The PDK used here is IHP SG13G2 with a modified .lib file: the timing, capacitance and power values were changed, while the .lef, .gds and wire RC files are unchanged. All results below are for the modified .lib, and differ from what the original PDK gives.

`src/rtl/ctrl_pkg.sv`:
```
// Shared definitions for the ula_ctrl sequencer: opcodes, ALU codes,
// FSM state encoding and the bit positions of the latched IR fields.
package ctrl_pkg;

   localparam int NREG   = 8;   // register count, fixed by 3-bit fields
   localparam int IR_W   = 9;   // IR keeps only opcode, rX and rY
   localparam int OP_HI  = 8;
   localparam int OP_LO  = 6;
   localparam int RX_HI  = 5;
   localparam int RX_LO  = 3;
   localparam int RY_HI  = 2;
   localparam int RY_LO  = 0;

   typedef enum logic [2:0] {
      OP_MV   = 3'd0,
      OP_MVI  = 3'd1,
      OP_ADD  = 3'd2,
      OP_SUB  = 3'd3,
      OP_NAND = 3'd4,
      OP_MVNZ = 3'd5,
      OP_RSV6 = 3'd6,
      OP_RSV7 = 3'd7
   } opcode_t;

   typedef enum logic [1:0] {
      ULA_ADD  = 2'd0,
      ULA_SUB  = 2'd1,
      ULA_NAND = 2'd2,
      ULA_NOP  = 2'd3
   } ula_op_t;

   typedef enum logic [1:0] {
      S_IDLE = 2'd0,
      S_T1   = 2'd1,
      S_T2   = 2'd2,
      S_T3   = 2'd3
   } state_t;

endpackage

```
`src/rtl/dec3to8.sv`:
```
// 3-bit to one-hot 8 decoder with enable; used for the register load
// and register bus-drive enables.
module dec3to8 (
   input  logic       en,
   input  logic [2:0] sel,
   output logic [7:0] y
);

   genvar gi;
   generate
      for (gi = 0; gi < 8; gi++) begin : g_bit
         assign y[gi] = en && (sel == 3'(gi));
      end
   endgenerate

endmodule

```
`src/rtl/ula_ctrl.sv`:
```
// Multi-cycle instruction sequencer for the 16-bit datapath.
// Optional feature: define MVNZ_EN to decode opcode 5 as mvnz
// (move if G is non-zero); otherwise opcode 5 is reserved.
module ula_ctrl
   import ctrl_pkg::*;
#(
   parameter int IW = 16
) (
   input  logic            clk,
   input  logic            reset,
   input  logic            run,
   input  logic [IW-1:0]   din,
   input  logic            g_zero,
   output logic            ir_in,
   output logic [NREG-1:0] r_in,
   output logic [NREG-1:0] r_out,
   output logic            din_out,
   output logic            a_in,
   output logic            g_in,
   output logic            g_out,
   output logic [1:0]      op_select,
   output logic            done
);

   state_t            state_reg, state_next;
   logic [IR_W-1:0]   ir_reg, ir_next;
   opcode_t           opcode;
   logic [2:0]        rx, ry;
   logic              rin_en, rout_en;
   logic [2:0]        rin_sel, rout_sel;
   logic              unused_bits;

   assign opcode = opcode_t'(ir_reg[OP_HI:OP_LO]);
   assign rx     = ir_reg[RX_HI:RX_LO];
   assign ry     = ir_reg[RY_HI:RY_LO];

   // Low instruction bits carry no meaning; g_zero only matters for mvnz.
   assign unused_bits = ^{din[IW-IR_W-1:0], g_zero};

   dec3to8 u_dec_in  (.en(rin_en),  .sel(rin_sel),  .y(r_in));
   dec3to8 u_dec_out (.en(rout_en), .sel(rout_sel), .y(r_out));

   // State and instruction register; reset aborts any instruction in flight.
   always_ff @(posedge clk) begin
      if (reset) begin
         state_reg <= S_IDLE;
         ir_reg    <= '0;
      end else begin
         state_reg <= state_next;
         ir_reg    <= ir_next;
      end
   end

   // Next-state and control outputs; everything is forced idle while reset is high.
   always_comb begin
      state_next = state_reg;
      ir_next    = ir_reg;
      ir_in      = 1'b0;
      rin_en     = 1'b0;
      rin_sel    = rx;
      rout_en    = 1'b0;
      rout_sel   = ry;
      din_out    = 1'b0;
      a_in       = 1'b0;
      g_in       = 1'b0;
      g_out      = 1'b0;
      op_select  = ULA_NOP;
      done       = 1'b0;
      if (!reset) begin
         case (state_reg)
            S_IDLE: begin
               if (run) begin
                  ir_in      = 1'b1;
                  ir_next    = din[IW-1 -: IR_W];
                  state_next = S_T1;
               end
            end
            S_T1: begin
               state_next = S_IDLE;
               case (opcode)
                  OP_MV: begin
                     rout_en = 1'b1;
                     rin_en  = 1'b1;
                     done    = 1'b1;
                  end
                  OP_MVI: begin
                     din_out = 1'b1;
                     rin_en  = 1'b1;
                     done    = 1'b1;
                  end
                  OP_ADD, OP_SUB, OP_NAND: begin
                     rout_sel   = rx;
                     rout_en    = 1'b1;
                     a_in       = 1'b1;
                     state_next = S_T2;
                  end
`ifdef MVNZ_EN
                  OP_MVNZ: begin
                     rout_en = !g_zero;
                     rin_en  = !g_zero;
                     done    = 1'b1;
                  end
`endif
                  default: begin
                     done = 1'b1;
                  end
               endcase
            end
            S_T2: begin
               rout_en    = 1'b1;
               g_in       = 1'b1;
               state_next = S_T3;
               case (opcode)
                  OP_ADD:  op_select = ULA_ADD;
                  OP_SUB:  op_select = ULA_SUB;
                  OP_NAND: op_select = ULA_NAND;
                  default: op_select = ULA_NOP;
               endcase
            end
            S_T3: begin
               g_out      = 1'b1;
               rin_en     = 1'b1;
               done       = 1'b1;
               state_next = S_IDLE;
            end
            default: begin
               state_next = S_IDLE;
            end
         endcase
      end
   end

endmodule

```
`config.mk`:
```
export PLATFORM = ihp-sg13g2
export DESIGN_NAME = ula_ctrl
export DESIGN_NICKNAME = d
export VERILOG_FILES = /design/src/rtl/ctrl_pkg.sv /design/src/rtl/dec3to8.sv /design/src/rtl/ula_ctrl.sv
export SDC_FILE = /design/constraint.sdc
export NUM_CORES = 1
export LEC_CHECK = 0
export ABC_CLOCK_PERIOD_IN_PS = 910
export BUFFER_PORTS_ARGS = -buffer_cell sg13g2_buf_2
export CORE_MARGIN = 20
export CORE_UTILIZATION = 25
export DETAILED_ROUTE_END_ITERATION = 10
export GPL_TIMING_DRIVEN = 0
export HOLD_SLACK_MARGIN = 0.05
export LIB_FILES = /design/modified/sg13g2_stdcell_typ_1p20V_25C.lib
export PLACE_DENSITY = 0.49
export SLEW_MARGIN = 15
export SYNTH_ARGS = -nofsm -noshare
export SYNTH_HDL_FRONTEND = slang
export SYNTH_SLANG_ARGS = --single-unit
```
`constraint.sdc`:
```
create_clock -name clk -period 0.91 [get_ports clk]
set_clock_uncertainty 0.15 [all_clocks]
set_input_delay 0.0455 -clock clk [delete_from_list [all_inputs] [get_ports clk]]
set_output_delay 0.0455 -clock clk [all_outputs]
set_load 0.02 [all_outputs]
```
`ihp-sg13g2_excerpts/config.mk`:
```
# From ihp-sg13g2/config.mk (excerpt)
# A value set with ?= is a default, which the design's own settings replace.
export DONT_USE_CELLS += \
sg13g2_lgcp_1 \
sg13g2_sighold \
sg13g2_slgcp_1 \
sg13g2_dfrbp_2
export IO_PLACER_V ?= Metal2
export IO_PLACER_H ?= Metal3
export MIN_ROUTING_LAYER    ?= Metal2
export MAX_ROUTING_LAYER    ?= Metal5
```
`ihp-sg13g2_excerpts/tech.lef`:
```
# From ihp-sg13g2/lef/sg13g2_tech.lef (excerpt)
LAYER Metal1
  TYPE ROUTING ;
  DIRECTION HORIZONTAL ;
  PITCH 0.42 ;
  WIDTH 0.16 ;
END Metal1
LAYER Metal2
  TYPE ROUTING ;
  DIRECTION VERTICAL ;
  PITCH 0.48 ;
  WIDTH 0.20 ;
END Metal2
LAYER Metal3
  TYPE ROUTING ;
  DIRECTION HORIZONTAL ;
  PITCH 0.42 ;
  WIDTH 0.20 ;
END Metal3
LAYER Metal4
  TYPE ROUTING ;
  DIRECTION VERTICAL ;
  PITCH 0.48 ;
  WIDTH 0.20 ;
END Metal4
LAYER Metal5
  TYPE ROUTING ;
  DIRECTION HORIZONTAL ;
  PITCH 0.42 ;
  WIDTH 0.20 ;
END Metal5
# From ihp-sg13g2/lef/sg13g2_stdcell.lef (excerpt)
SITE CoreSite
  CLASS CORE ;
  SIZE 0.48 BY 3.78 ;
END CoreSite
```
`ihp-sg13g2_excerpts/setRC.tcl`:
```
# From ihp-sg13g2/setRC.tcl (excerpt)
# Resistance in kohm and capacitance in pF, per um of wire. Final timing uses extracted values instead.
set_layer_rc -layer Metal2 -resistance 2.53519E-03 -capacitance 1.69121E-04
set_layer_rc -layer Metal3 -resistance 1.54329E-03 -capacitance 1.82832E-04
set_layer_rc -layer Metal4 -resistance 6.31424E-04 -capacitance 1.66454E-04
set_layer_rc -layer Metal5 -resistance 6.84051E-04 -capacitance 8.57431E-05
set_wire_rc -signal -resistance 2.07259E-03 -capacitance 1.73072E-04
set_wire_rc -clock -resistance 2.48603E-03 -capacitance 1.44812E-04
```
`ihp-sg13g2_excerpts/modified/cells.lib`:
```
/* modified .lib: these are not the original PDK's values */
/* An excerpt, not the whole library; the values are the modified ones that the flow read. It holds,
   for a selection of cell families, the type with the most total area after synthesis of run 1.
   Some cells of the worst setup path after layout of run 1 are included. Delay tables are given for
   some arcs of that path, cut to the rows and columns near its slews and loads. Where several
   tables fit an arc's edges, the slowest sets its delay; tables that set no delay on this path are
   left out. Further tables are examples, with their first few index points only. Everything else is
   left out. */
/* /design/modified/sg13g2_stdcell_typ_1p20V_25C.lib (modified) */
library (sg13g2_stdcell_typ_1p20V_25C) {
  delay_model : table_lookup;
  capacitive_load_unit (1,pf);
  leakage_power_unit : "1pW";
  time_unit : "1ns";
  voltage_unit : "1V";
  nom_voltage : 1.2;
  power_lut_template (POWER_7x7ds1) {
    variable_1 : input_transition_time;
    variable_2 : total_output_net_capacitance;
  }
  lu_table_template (TIMING_DELAY_7x7ds1) {
    variable_1 : input_net_transition;
    variable_2 : total_output_net_capacitance;
  }
  power_lut_template (passive_POWER_7x1ds1) {
    variable_1 : input_transition_time;
  }
  cell (sg13g2_a21o_2) {
    area : 14.5152;
    pin (X) {
      direction : "output";
      function : "((A1*A2)+B1)";
      timing () {
        related_pin : "B1";
        timing_sense : positive_unate;
        timing_type : combinational;
        when : "(A1 * !A2)";
        cell_rise (TIMING_DELAY_7x7ds1) {
          index_1 ("0.0186, 0.0966, 0.174");
          index_2 ("0.001, 0.0468");
          values ( \
            "0.0341293, 0.0776164", \
            "0.0567112, 0.1013", \
            "0.071051, 0.117485" \
          );
        }
      }
    }
    pin (A1) {
      direction : "input";
      capacitance : 0.00327556;
    }
    pin (A2) {
      direction : "input";
      capacitance : 0.00326839;
    }
    pin (B1) {
      direction : "input";
      capacitance : 0.00310584;
    }
  }
  cell (sg13g2_a21oi_1) {
    area : 9.072;
    cell_leakage_power : 122.49;
    pin (Y) {
      direction : "output";
      function : "!((A1*A2)+B1)";
      internal_power () {
        related_pin : "B1";
        rise_power (POWER_7x7ds1) {
          index_1 ("0.0186, 0.0966, 0.174");
          index_2 ("0.001, 0.0234, 0.039");
          values ( \
            "0.00134492, 0.00161325, 0.0015885", \
            "0.00130927, 0.00146401, 0.00149281", \
            "0.00140162, 0.0014181, 0.00145378" \
          );
        }
      }
    }
    pin (A1) {
      direction : "input";
      capacitance : 0.00340573;
    }
    pin (A2) {
      direction : "input";
      capacitance : 0.00344592;
    }
    pin (B1) {
      direction : "input";
      capacitance : 0.00325247;
    }
  }
  cell (sg13g2_a21oi_2) {
    area : 14.5152;
    pin (Y) {
      direction : "output";
      function : "!((A1*A2)+B1)";
      timing () {
        related_pin : "A2";
        timing_sense : negative_unate;
        timing_type : combinational;
        cell_rise (TIMING_DELAY_7x7ds1) {
          index_1 ("0.0966, 0.174");
          index_2 ("0.001, 0.0468, 0.078");
          values ( \
            "0.0479146, 0.133502, 0.188681", \
            "0.0576664, 0.150482, 0.206225" \
          );
        }
      }
    }
    pin (A1) {
      direction : "input";
      capacitance : 0.00656874;
    }
    pin (A2) {
      direction : "input";
      capacitance : 0.00687072;
    }
    pin (B1) {
      direction : "input";
      capacitance : 0.00637332;
    }
  }
  cell (sg13g2_and3_1) {
    area : 12.7008;
    cell_leakage_power : 192.127;
    pin (X) {
      direction : "output";
      function : "(A*B*C)";
      timing () {
        related_pin : "A";
        timing_sense : positive_unate;
        timing_type : combinational;
        cell_rise (TIMING_DELAY_7x7ds1) {
          index_1 ("0.0186, 0.0966");
          index_2 ("0.001, 0.0234, 0.039");
          values ( \
            "0.0584353, 0.10758, 0.136156", \
            "0.079105, 0.128582, 0.157345" \
          );
        }
      }
    }
    pin (A) {
      direction : "input";
      capacitance : 0.00223143;
    }
    pin (B) {
      direction : "input";
      capacitance : 0.00221268;
    }
    pin (C) {
      direction : "input";
      capacitance : 0.00221978;
    }
  }
  cell (sg13g2_buf_1) {
    area : 7.2576;
    cell_leakage_power : 121.349;
    pin (X) {
      direction : "output";
      function : "A";
    }
    pin (A) {
      direction : "input";
      capacitance : 0.00212759;
    }
  }
  cell (sg13g2_buf_8) {
    area : 23.5872;
    pin (X) {
      direction : "output";
      function : "A";
      timing () {
        related_pin : "A";
        timing_sense : positive_unate;
        timing_type : combinational;
        cell_rise (TIMING_DELAY_7x7ds1) {
          index_1 ("0.0186, 0.0966, 0.174");
          index_2 ("0.001, 0.1872, 0.312");
          values ( \
            "0.0357571, 0.082375, 0.11045", \
            "0.0599542, 0.107325, 0.135304", \
            "0.0756966, 0.124324, 0.152243" \
          );
        }
      }
    }
    pin (A) {
      direction : "input";
      capacitance : 0.00805183;
    }
  }
  cell (sg13g2_dfrbpq_1) {
    area : 48.9888;
    cell_leakage_power : 898.508;
    pin (Q) {
      direction : "output";
      function : "IQ";
    }
    pin (CLK) {
      direction : "input";
      capacitance : 0.00279738;
      internal_power () {
        rise_power (passive_POWER_7x1ds1) {
          index_1 ("0.0186, 0.0966, 0.174");
          values ( \
            "0.00706995, 0.00682272, 0.00683962" \
          );
        }
      }
    }
    pin (D) {
      direction : "input";
      capacitance : 0.00143382;
    }
    pin (RESET_B) {
      direction : "input";
      capacitance : 0.00513753;
    }
    ff (IQ,IQN) {
      clear : "RESET_B'";
      clocked_on : "CLK";
      next_state : "D";
    }
  }
  cell (sg13g2_dfrbpq_2) {
    area : 50.8032;
    pin (Q) {
      direction : "output";
      function : "IQ";
      timing () {
        related_pin : "CLK";
        timing_sense : non_unate;
        timing_type : rising_edge;
        cell_rise (TIMING_DELAY_7x7ds1) {
          index_1 ("0.0186, 0.0966");
          index_2 ("0.001, 0.0468");
          values ( \
            "0.139008, 0.198573", \
            "0.170173, 0.229732" \
          );
        }
      }
    }
    pin (CLK) {
      direction : "input";
      capacitance : 0.00280685;
    }
    pin (D) {
      direction : "input";
      capacitance : 0.00143751;
    }
    pin (RESET_B) {
      direction : "input";
      capacitance : 0.00518203;
    }
    ff (IQ,IQN) {
      clear : "RESET_B'";
      clocked_on : "CLK";
      next_state : "D";
    }
  }
  cell (sg13g2_inv_1) {
    area : 5.4432;
    cell_leakage_power : 115.926;
    pin (Y) {
      direction : "output";
      function : "!(A)";
      timing () {
        related_pin : "A";
        timing_sense : negative_unate;
        timing_type : combinational;
        cell_rise (TIMING_DELAY_7x7ds1) {
          index_1 ("0.0186, 0.0966");
          index_2 ("0.001, 0.0234, 0.039");
          values ( \
            "0.0115162, 0.0475423, 0.0717567", \
            "0.0223067, 0.0713322, 0.0965115" \
          );
        }
      }
    }
    pin (A) {
      direction : "input";
      capacitance : 0.00332624;
    }
  }
  cell (sg13g2_nand2_1) {
    area : 7.2576;
    cell_leakage_power : 118.619;
    pin (Y) {
      direction : "output";
      function : "!(A*B)";
    }
    pin (A) {
      direction : "input";
      capacitance : 0.00265506;
    }
    pin (B) {
      direction : "input";
      capacitance : 0.00273987;
    }
  }
  cell (sg13g2_nand4_1) {
    area : 10.8864;
    pin (Y) {
      direction : "output";
      function : "!(A*B*C*D)";
      timing () {
        related_pin : "C";
        timing_sense : negative_unate;
        timing_type : combinational;
        cell_fall (TIMING_DELAY_7x7ds1) {
          index_1 ("0.0186, 0.0966");
          index_2 ("0.001, 0.0234");
          values ( \
            "0.0641437, 0.208262", \
            "0.0849204, 0.232553" \
          );
        }
      }
    }
    pin (A) {
      direction : "input";
      capacitance : 0.00264135;
    }
    pin (B) {
      direction : "input";
      capacitance : 0.00276951;
    }
    pin (C) {
      direction : "input";
      capacitance : 0.00278674;
    }
    pin (D) {
      direction : "input";
      capacitance : 0.00275939;
    }
  }
  cell (sg13g2_nor2_1) {
    area : 7.2576;
    cell_leakage_power : 150.092;
    pin (Y) {
      direction : "output";
      function : "!(A+B)";
    }
    pin (A) {
      direction : "input";
      capacitance : 0.00297987;
    }
    pin (B) {
      direction : "input";
      capacitance : 0.00286068;
    }
  }
  cell (sg13g2_nor2b_2) {
    area : 12.7008;
    pin (Y) {
      direction : "output";
      function : "!(A+!B_N)";
      timing () {
        related_pin : "B_N";
        timing_sense : positive_unate;
        timing_type : combinational;
        cell_rise (TIMING_DELAY_7x7ds1) {
          index_1 ("0.0186, 0.0966, 0.174");
          index_2 ("0.001, 0.0468, 0.078");
          values ( \
            "0.0604891, 0.164766, 0.233911", \
            "0.0897697, 0.194138, 0.263502", \
            "0.109209, 0.214188, 0.283525" \
          );
        }
      }
    }
    pin (A) {
      direction : "input";
      capacitance : 0.00555822;
    }
    pin (B_N) {
      direction : "input";
      capacitance : 0.00262686;
    }
  }
  cell (sg13g2_o21ai_1) {
    area : 9.072;
    cell_leakage_power : 126.64;
    pin (Y) {
      direction : "output";
      function : "!((A1+A2)*B1)";
      timing () {
        related_pin : "A1";
        timing_sense : negative_unate;
        timing_type : combinational;
        cell_rise (TIMING_DELAY_7x7ds1) {
          index_1 ("0.0186, 0.0966, 0.174");
          index_2 ("0.001, 0.0234, 0.039");
          values ( \
            "0.0608258, 0.203501, 0.301195", \
            "0.086767, 0.232989, 0.330942", \
            "0.103634, 0.258226, 0.356537" \
          );
        }
      }
      internal_power () {
        related_pin : "B1";
        rise_power (POWER_7x7ds1) {
          index_1 ("0.0186, 0.0966");
          index_2 ("0.001, 0.0234");
          values ( \
            "0.000966638, 0.00125977", \
            "0.000879099, 0.00112505" \
          );
        }
      }
    }
    pin (A1) {
      direction : "input";
      capacitance : 0.00316926;
    }
    pin (A2) {
      direction : "input";
      capacitance : 0.00314016;
    }
    pin (B1) {
      direction : "input";
      capacitance : 0.00301705;
    }
  }
  cell (sg13g2_or3_1) {
    area : 12.7008;
    cell_leakage_power : 156.061;
    pin (X) {
      direction : "output";
      function : "(A+B+C)";
      timing () {
        related_pin : "A";
        timing_sense : positive_unate;
        timing_type : combinational;
        cell_rise (TIMING_DELAY_7x7ds1) {
          index_1 ("0.0186, 0.0966, 0.174");
          index_2 ("0.001, 0.0234, 0.039");
          values ( \
            "0.0419617, 0.0859281, 0.11434", \
            "0.0685373, 0.11276, 0.141146", \
            "0.0866053, 0.131538, 0.159899" \
          );
        }
      }
    }
    pin (A) {
      direction : "input";
      capacitance : 0.00329467;
    }
    pin (B) {
      direction : "input";
      capacitance : 0.00321009;
    }
    pin (C) {
      direction : "input";
      capacitance : 0.00305191;
    }
  }
  cell (sg13g2_tiehi) {
    area : 7.2576;
    cell_leakage_power : 94.6477;
    pin (L_HI) {
      direction : "output";
      function : "1";
    }
  }
  cell (sg13g2_xnor2_1) {
    area : 14.5152;
    cell_leakage_power : 321.366;
    pin (Y) {
      direction : "output";
      function : "!(A^B)";
      timing () {
        related_pin : "A";
        timing_sense : non_unate;
        timing_type : combinational;
        cell_rise (TIMING_DELAY_7x7ds1) {
          index_1 ("0.0186, 0.0966");
          index_2 ("0.001, 0.0234, 0.039");
          values ( \
            "0.0451488, 0.154724, 0.229368", \
            "0.0680084, 0.181424, 0.25637" \
          );
        }
      }
    }
    pin (A) {
      direction : "input";
      capacitance : 0.00736454;
    }
    pin (B) {
      direction : "input";
      capacitance : 0.00666569;
    }
  }
}
```
# results with the modified .lib
### Word level (Yosys, flattened, before mapping)

Index checks and enable logic that the tools add are counted.
Widths: inputs -> output; s select.

| storage, ports and cells | value |
|---|---|
| register bits after elaboration | 11 |
| word-level logic and storage cells | 79 |

| cells by class | value |
|---|---|
| multiplexer cells | 31 |
| reduce and logical (&&, ||, !) cells | 24 |
| equality and inequality tests | 22 |

Operators with widths:

| kind | count |
|---|---|
| $eq 3x3->1 const B | 9 |
| $mux 1 | 19 |
| $eq 3x2->1 const B | 6 |
| $logic_and 1x1->1 | 16 |
| $eq 3x1->1 const B | 3 |
| $logic_not 3->1 | 3 |
| $mux 3 | 3 |
| $mux 2 | 4 |
| $pmux 2 s4 | 1 |
| $pmux 1 s2 | 3 |
| $pmux 2 s3 | 1 |
| $eq 2x2->1 const B | 2 |
| $reduce_or 4->1 | 1 |
| $reduce_or 3->1 | 1 |
| $eq 2x1->1 const B | 1 |
| $logic_not 2->1 | 1 |
| $ne 2x2->1 const B | 1 |
| $reduce_and 2->1 | 1 |
| $reduce_or 2->1 | 1 |

### Longest topological paths before layout

Gate-level depths: netlist of run 1.

| depth | value |
|---|---|
| word-level depth | 7 |
| mapped depth | 6 |

### Modules after synthesis

From an unflattened synthesis of run 1, not the netlist that was laid out.

| second synthesis, totals | value |
|---|---|
| cell total of the unflattened synthesis | 100 |
| area, all modules | 1340.8 um2 |

Modules (own cells, without submodules):

| module | instances | cells an instance | seq. area each (um2) | area an instance (um2) |
|---|---|---|---|---|
| ula_ctrl | 1 | 74 | 538.9 | 1101.3 |
| dec3to8 | 2 | 13 | 0.0 | 119.8 |

### Worst setup path after synthesis of run 1

OpenSTA, ideal clock, no wires.

| timing path | value |
|---|---|
| path kind | register to output |
| start | register ir_reg[7] |
| end | output port r_out[4] |
| arrival | 591 ps |
| required time | 714 ps |
| path slack | 123 ps |
| cell stages (with the launch flop) | 6 |
| cell sequence | dfrbpq_1 -> nor2b_2 -> a21o_1 -> buf_2 -> nand4_1 -> a21oi_1 |

| between the ends | value |
|---|---|
| cells in the longest elaborated chain, start to end | 7 |

RTL lines:

| what | line | RTL |
|---|---|---|
| start: declaration | ula_ctrl.sv:26 | `logic [IR_W-1:0] ir_reg, ir_next;` |
| start signal: assignment | ula_ctrl.sv:50 | `ir_reg <= ir_next;` |
| $eq 3x3->1 or $eq 3x2->1 (tied branches) | ula_ctrl.sv:80 | `case (opcode)` |
| $reduce_or 3->1 | ula_ctrl.sv:80 |  |
| $mux 3 | ula_ctrl.sv:80 |  |
| $mux 3 | ula_ctrl.sv:70 | `case (state_reg)` |
| $mux 3 | ula_ctrl.sv:69 | `if (!reset) begin` |
| $eq 3x3->1 | dec3to8.sv:12 | `assign y[gi] = en && (sel == 3'(gi));` |
| $logic_and 1x1->1 * | dec3to8.sv:12 |  |
| end: declaration | ula_ctrl.sv:16 | `output logic [NREG-1:0] r_out,` |

Mark *: on every way between the ends. The rest lies on a longest branch, timed or not.

### Worst setup path in the final report of run 1

| timing path | value |
|---|---|
| start | register ir_reg[7] |
| end | output port r_out[0] |

| between the ends | value |
|---|---|
| cells in the longest elaborated chain, start to end | 7 |

RTL lines:

| what | line |
|---|---|
| $eq 3x3->1 or $eq 3x2->1 (tied branches) | ula_ctrl.sv:80 |
| $reduce_or 3->1 | ula_ctrl.sv:80 |
| $mux 3 | ula_ctrl.sv:80 |
| $mux 3 | ula_ctrl.sv:70 |
| $mux 3 | ula_ctrl.sv:69 |
| $logic_not 3->1 | dec3to8.sv:12 |
| $logic_and 1x1->1 * | dec3to8.sv:12 |

Marks and branches as above.

### Use of the excerpt's cells after synthesis of run 1

Cells by type:

| library cell | count | total area (um2) |
|---|---|---|
| dfrbpq_1 | 11 | 538.9 |
| a21oi_1 | 18 | 163.3 |
| o21ai_1 | 17 | 154.2 |
| nand2_1 | 14 | 101.6 |
| nand4_1 | 9 | 98.0 |
| nor2_1 | 10 | 72.6 |
| and3_1 | 3 | 38.1 |
| inv_1 | 6 | 32.7 |
| buf_1 | 4 | 29.0 |
| nor2b_2 | 2 | 25.4 |
| buf_8 | 1 | 23.6 |
| a21oi_2 | 1 | 14.5 |
| xnor2_1 | 1 | 14.5 |
| or3_1 | 1 | 12.7 |
| tiehi | 1 | 7.3 |
| types not in the excerpt (12) | 30 | 299.4 |
| all cells | 129 | 1625.7 |

### Slew, load and delay along the final worst setup path of run 1

Loads are pin plus wire capacitance. Wire resistance can move a delay away from a plain table lookup.

| start of the path | value |
|---|---|
| path kind | register to output |
| launch clock arrival | 0.1073 ns |

Arc by arc:

| library cell | timing arc | transitions | input wire delay (ns) | input transition (ns) | load (pF) | arc delay (ns) | arrival at the output (ns) |
|---|---|---|---|---|---|---|---|
| dfrbpq_2 | CLK to Q | rise to rise | 0.0000 | 0.0294 | 0.0228 | 0.1715 | 0.2788 |
| nor2b_2 | B_N to Y | rise to rise | 0.0004 | 0.0483 | 0.0101 | 0.0923 | 0.3716 |
| a21o_2 | B1 to X | rise to rise | 0.0000 | 0.0450 | 0.0180 | 0.0579 | 0.4296 |
| buf_8 | A to X | rise to rise | 0.0003 | 0.0320 | 0.0326 | 0.0477 | 0.4776 |
| nand4_1 | C to Y | rise to fall | 0.0005 | 0.0187 | 0.0116 | 0.1321 | 0.6102 |
| a21oi_2 | A2 to Y | fall to rise | 0.0002 | 0.1330 | 0.0114 | 0.0727 | 0.6831 |
| buf_8 | A to X | rise to rise | 0.0002 | 0.0487 | 0.0227 | 0.0504 | 0.7338 |

| end of the path | value |
|---|---|
| arrival | 0.7342 ns |
| required time | 0.7145 ns |
| path slack | -0.0197 ns |

# results with the modified .lib
==> results of run 1 <==
## worst max path at each step
stage          endpoint  cells past startpoint          from
3_5_place_dp   r_out[3]                      7     ir_reg[7]
4_1_cts        r_out[6]                      7  state_reg[0]
3_3_place_gp   r_out[4]                      6     ir_reg[7]
2_1_floorplan  r_out[4]                      5     ir_reg[7]
5_1_grt        r_out[0]                      6     ir_reg[7]
6_report       r_out[0]                      6     ir_reg[7]
## metal layers
metal | routed length, µm | part of all wire [%] | up-vias
Metal5 | 0 | 0 | -
Metal4 | 63 | 1.4 | 0
Metal3 | 1880 | 41 | 17
Metal2 | 2590 | 57 | 506
Metal1 | - | - | 623
## power by group
group          total [W]  switching, W  internal, W
combinational   0.000236      0.000138    0.0000983
sequential      0.000465     0.0000215     0.000443
clock           0.000190      0.000113    0.0000764
total           0.000891      0.000272     0.000618
## per-stage QoR
step           std cells  worst slack [ps]  hold slack [ps]  cell area, µm²  utilization [%]
3_3_place_gp         174              33.0             12.2            2020             33.3
3_5_place_dp         182             -38.1             13.9            2070             34.2
5_1_grt              218             -68.7              141            2650             43.7
4_1_cts              208             0.440              124            2490             41.0
6_report             218             -19.7              123            2650             43.7
2_1_floorplan        139               123            -29.4            1700                -
## what timing repair did
item | 4_1_cts | 5_1_grt
gates resized for setup | 15 | 16
setup buffers | 8 | 11
endpoints found under the setup margin | 8 | 15
hold endpoints to repair | 11 | 0
hold buffers | 16 | 0
pin swaps | 9 | 15
## cell type report
type / count / area, µm² / area share [%]
Buffer: 5 / 59.9 / 2.26
Clock buffer: 3 / 43.5 / 1.64
Clock inverter: 1 / 5.44 / 0.206
Inverter: 6 / 32.7 / 1.23
Multi-Input combinational cell: 104 / 1000 / 37.9
Sequential cell: 11 / 546 / 20.6
Tie cell: 11 / 79.8 / 3.02
Timing Repair Buffer: 77 / 876 / 33.1
## cell families (layout without fill, tap and decap cells)
| family | Yosys count | count (layout) |
|---|---|---|
| XOR/XNOR | 1 | 1 |
| buffers and inverters | 13 | 92 |
| flip-flops | 11 | 11 |
| AND/OR/NAND/NOR | 64 | 64 |
| AO/OA/AOI/OAI | 39 | 39 |
| other | 1 | 11 |
## cell usage after synthesis
cell type and n:
inv_1 6, buf_8 1, a21o_1 3, nand2b_2 1
a21oi_2 1, a21oi_1 18, nand2_1 14, nor2b_2 2
o21ai_1 17, dfrbpq_1 11, or3_1 1, nand2_2 1
nand3_1 2, nor2_1 10, nor3_1 5, tiehi 1
nand4_1 9, nor2b_1 6, buf_4 1, nor2_2 2
and2_1 4, nand2b_1 3, buf_1 4, xnor2_1 1
or2_1 1, and3_1 3, buf_2 1
## worst register-to-register path, delay by kind of cell (launching register included)
family,cells,stage delay [ps]
buffers and inverters,2,300
DFF,1,150
and+or+nand+nor,2,140
AOI/OAI and AO/OA,1,30
==> results.md, run 1 <==
- Run status: complete, but fails checks
- Failing checks: negative setup slack
- Worst-Margin Slew: 133 ps
- Filler cell count in the final layout: 396
- R2r endpoint: state_reg[1]
- WHS Path Cells: 2
- # IOs: 44
- Final min period: 930 ps
- Post-synthesis cell area: 1630 µm²
- Largest net degree at the start of global routing: 9
- Post-synthesis mux area share: 0%
- Via count: 1146
- Clock Path Buffers: 2
- Warnings from Yosys: 1
- Metal3 usage: 6.28%
- Pins Over Slew Limit: 0
- Slowest library cell on the worst path: dfrbpq_2
- #FFs+latches synth: 11
- Most common cell after layout, fill and taps aside: buf_2
- Layout Nets: 239
- GR Util Metal4: 0%
- Setup tns final: -19.7 ps
- Worst Path Max Fanout: 8
- TritonCTS Buffers: 3
- Initial DRT Pass Iterations: 4
- Final HPWL DP: 3.55 mm
- Xor-xnor portion of the synthesized cell area: 0.893%
- FP Rows: 20
- Routed len/inst: 20.8 µm
- Worst Path Class, Setup: flop to output pin
- DRT antenna net count: 0
- VDD IR max: 0.00323 V
- P&R area growth vs syn: 62.8%
- GR peak layer: Metal2
- Syn Inst Count: 129
- Slew headroom: 94.7%
- Most frequent cells in the layout: 37 x buf_2, 21 x buf_1, 17 x o21ai_1, 15 x a21oi_1, 15 x dlygate4sd3_1
- Root buffer cell: buf_4
- Clock Latency Late Sink: 110 ps
- Area contributors post-synth: dfrbpq_1 33%, a21oi_1 10%, o21ai_1 9.5%
- Hold/Removal Path Class: flop to flop
- Vias/cell: 5.26
- Cells along the critical path: nor2b_2 -> a21o_2 -> buf_8 -> nand4_1 -> a21oi_2 -> buf_8
- Number of library cell types mapped by synthesis: 27
- Routed WL: 4.54 mm
- Internal reg-to-reg setup slack: 40 ps
- RePlAce Congestion: 0.494
- PortBufs: 35
- Congestion Overflow GR: 0
- FF-to-FF Start: state_reg[0]
- Arrival @ worst endpoint: 730 ps
- H-tree Lvls: 1
- Final Hold Viols: 0
- DIE AREA: 14600 µm²
- Compound-cell area share of the yosys netlist: 22.8%
- Die outline height: 121 µm
- Synth top area share: 33.1%
- Crit-path most repeated cell: buf_8
- Worst Hold Launch: ir_reg[6]
- Pwr/cell area: 336 nW/µm²
- Max reg flops: 9
- RSZ-0062 raised after global routing: yes
- Largest delay share family, worst path: simple AND/OR/NAND/NOR gates
- Ant diodes: 0
- Worst Path Buf+Inv: 2
- Simple-gate area share of the yosys netlist: 36.0%
- Hold Path End: ir_reg[6]
- Crit share post-route: 102%
- Die Wd: 121 µm
- P_leak: 358 nW
- Share of final-layout standard cells stronger than drive strength 1: 31.2%
- GRT Resource Usage Total: 4.36%
- CP max stage delay: 170 ps
- Synth area leader: dfrbpq_1
- DR DRC count: 0
- Wire length of the first global-routing pass: 7.14 mm
- Num tapcells: 0
- Crit path required time: 710 ps
- TritonCTS sink count: 11
- Slack of the critical path: -19.7 ps
- Sequential area share after synthesis: 33.1%
- Metal2 usage: 11.9%
- Initial antenna violation count: 0
- Mean Syn Cell Area: 12.6 µm²
- Main combinational cell family by area after synthesis: simple AND/OR/NAND/NOR gates
- Worst-path clk slew: 30 ps
- CTS tree: built
- # setup viols final: 1
- CORE AREA: 6060 µm²
- Worst Setup Start Kind: flop
- Max_cap viols: 0
- Vias in the first global route: 1174
- Worst R2R Path Depth: 5
- Total power draw: 0.000891 W
- CP Capture Type: output pin
- Maximum clock rate: 1080 MHz
- DRT iter0 DRCs: 43
- Max-fanout violation count: 0
- Starting Density: 26.8%
Note: power is estimated with default switching activity, not from simulation.
==> inputs of run 2 (changes only) <==
Settings changed: CTS_CLUSTER_SIZE from default to 8, MAX_ROUTING_LAYER from default to Metal4.
# results with the modified .lib
==> results.md, run 2 (same netlist as run 1, synthesis figures left out) <==
- Die outline height: 121 µm (unchanged)
- Crit-path most repeated cell: buf_8
- DRT antenna net count: 0 (unchanged)
- Arrival @ worst endpoint: 720 ps (about the same)
- Slew headroom: 94.7% (about the same)
- Max-fanout violation count: 0 (unchanged)
- Final min period: 917 ps (-12.9 ps)
- Slack of the critical path: -6.84 ps (+12.9 ps)
- Wire length of the first global-routing pass: 7.20 mm (+0.81%)
- GRT Resource Usage Total: 6.09% (+1.7 points)
- DIE AREA: 14600 µm² (unchanged)
- DR WL Metal4: 78 µm (+24%)
- # setup viols final: 1 (unchanged)
- Slowest library cell on the worst path: dfrbpq_2
- FF+latch area: 546 µm² (unchanged)
- Max_cap viols: 0 (unchanged)
- Routed len/inst: 21.0 µm (+1.0%)
- PortBufs: 35 (unchanged)
- P&R area growth vs syn: 62.8% (unchanged)
- Largest delay share family, worst path: simple AND/OR/NAND/NOR gates
- RePlAce Congestion: 0.608 (+23%)
- Worst Path Max Fanout: 8 (unchanged)
- Metal2 WL: 2.61 mm (+0.93%)
- Failing checks: negative setup slack
- Max reg flops: 9 (unchanged)
- Worst Path Buf+Inv: 2 (unchanged)
- Routed wl Metal3: 1.89 mm (+0.53%)
- CORE AREA: 6060 µm² (unchanged)
- Final Hold Slack: 123 ps (-0.796 ps)
- H-tree Lvls: 1 (unchanged)
- Largest net degree at the start of global routing: 9 (unchanged)
- Crit share post-route: 101% (-1.4 points)
- Congestion Overflow GR: 0 (unchanged)
- Worst Path Class, Setup: flop to output pin
- Crit path required time: 710 ps (about the same)
- Vias in the first global route: 1184 (+0.85%)
- Pwr/cell area: 337 nW/µm² (+0.29%)
- DRT iter0 DRCs: 38 (-12%)
- Worst Setup Start Kind: flop
- Routed WL: 4.58 mm (+1.0%)
- Vias/cell: 5.30 (+0.79%)
- Multi-input combinational cell area: 1000 µm² (unchanged)
- Hold/Removal Path Class: flop to flop
- Final non-filler cell total: 218 (unchanged)
- TritonCTS sink count: 11 (unchanged)
- FP Rows: 20 (unchanged)
- Run status: complete, but fails checks
- Clock Path Buffers: 2 (unchanged)
- CP Capture Type: output pin
- Worst-path clk slew: 30 ps (about the same)
- CTS tree: built
- P_leak: 358 nW (unchanged)
- Pins Over Slew Limit: 0 (unchanged)
- DR top layer: Metal4
- Share of final-layout standard cells stronger than drive strength 1: 31.2% (unchanged)
- Die Wd: 121 µm (unchanged)
- Final HPWL DP: 3.55 mm (unchanged)
- Most common cell after layout, fill and taps aside: buf_2
- Filler cell count in the final layout: 396 (unchanged)
- TritonCTS Buffers: 3 (unchanged)
- Num tapcells: 0 (unchanged)
- Maximum clock rate: 1090 MHz (+1.4%)
- DR DRC count: 0 (unchanged)
- Starting Density: 26.8% (unchanged)
- CP max stage delay: 170 ps (about the same)
- Initial DRT Pass Iterations: 4 (unchanged)
- Root buffer cell: buf_4
- RSZ-0062 raised after global routing: yes
- Placed Cells: 182 (unchanged)
- Most frequent cells in the layout: 37 x buf_2, 21 x buf_1, 17 x o21ai_1, 15 x a21oi_1, 15 x dlygate4sd3_1
- Ant diodes: 0 (unchanged)
- VDD IR max: 0.00323 V (about the same)
- Worst-Margin Slew: 134 ps (+0.924 ps)
- Cells along the critical path: nor2b_2 -> a21o_2 -> buf_8 -> nand4_1 -> a21oi_2 -> buf_8
- Layout Nets: 239 (unchanged)
- Clock Latency Late Sink: 110 ps (about the same)
- Final Hold Viols: 0 (unchanged)
- Initial antenna violation count: 0 (unchanged)
- # IOs: 44 (unchanged)
- Via count: 1155 (+0.79%)
## run 2: cell counts in the layout (fill, tap and decap cells not counted)
Identical to the previous run, type by type.
## run 2: power by group
| group | switching (W) | internal (W) |
|---|---|---|
| Sequential | 0.0000215 | 0.000443 |
| Combinational | 0.000139 | 0.0000983 |
| Clock | 0.000115 | 0.0000765 |
## run 2: per-stage QoR
step	util (%)	area (µm²)	setup WS, ps	setup TNS [ps]	total power (W)
final	43.7	2650	-6.84	-6.84	0.000893
after global routing	43.7	2650	-68.7	-456	0.000954
after CTS	41.0	2490	0.440	0	0.000880
after detailed placement	34.2	2070	-38.1	-238	0.000639
after global placement	33.3	2020	33.0	0	0.000626
after floorplan	-	1700	123	0	0.000576
## run 2: path summary, 6_finish.rpt
kind                                    from      endpoint  slack, ps  cells after the start
worst max-delay path               ir_reg[7]      r_out[0]         -7                      6
worst min-delay path               ir_reg[6]     ir_reg[6]        120                      2
worst min register to register     ir_reg[6]     ir_reg[6]        120                      2
worst max register to register  state_reg[0]  state_reg[1]         40                      5
## run 2: worst min-delay path: cells and delay by family, from the launching register on
family / cells / cell delay, ps
compound gates: 2 / 70
flops: 1 / 170
## run 2: final cells by class
type	instances	share of cell area, %
Clock buffer	3	1.64
Timing Repair Buffer	77	33.1
Sequential cell	11	20.6
Clock inverter	1	0.206
Buffer	5	2.26
Tie cell	11	3.02
Inverter	6	1.23
Multi-Input combinational cell	104	37.9
## run 2: what timing repair did
item | 4_1_cts | 5_1_grt
hold buffers | 16 | 0
setup buffers | 8 | 11
endpoints found under the hold margin | 11 | 0
pin swaps | 9 | 13
resized for setup | 15 | 16
endpoints found under the setup margin | 8 | 15
## run 2: per-layer routing
layer | track usage, % | vias to the layer above
Metal4 | 0 | 0
Metal3 | 6.20 | 14
Metal1 | - | 623
Metal5 | - | -
Metal2 | 12.0 | 518
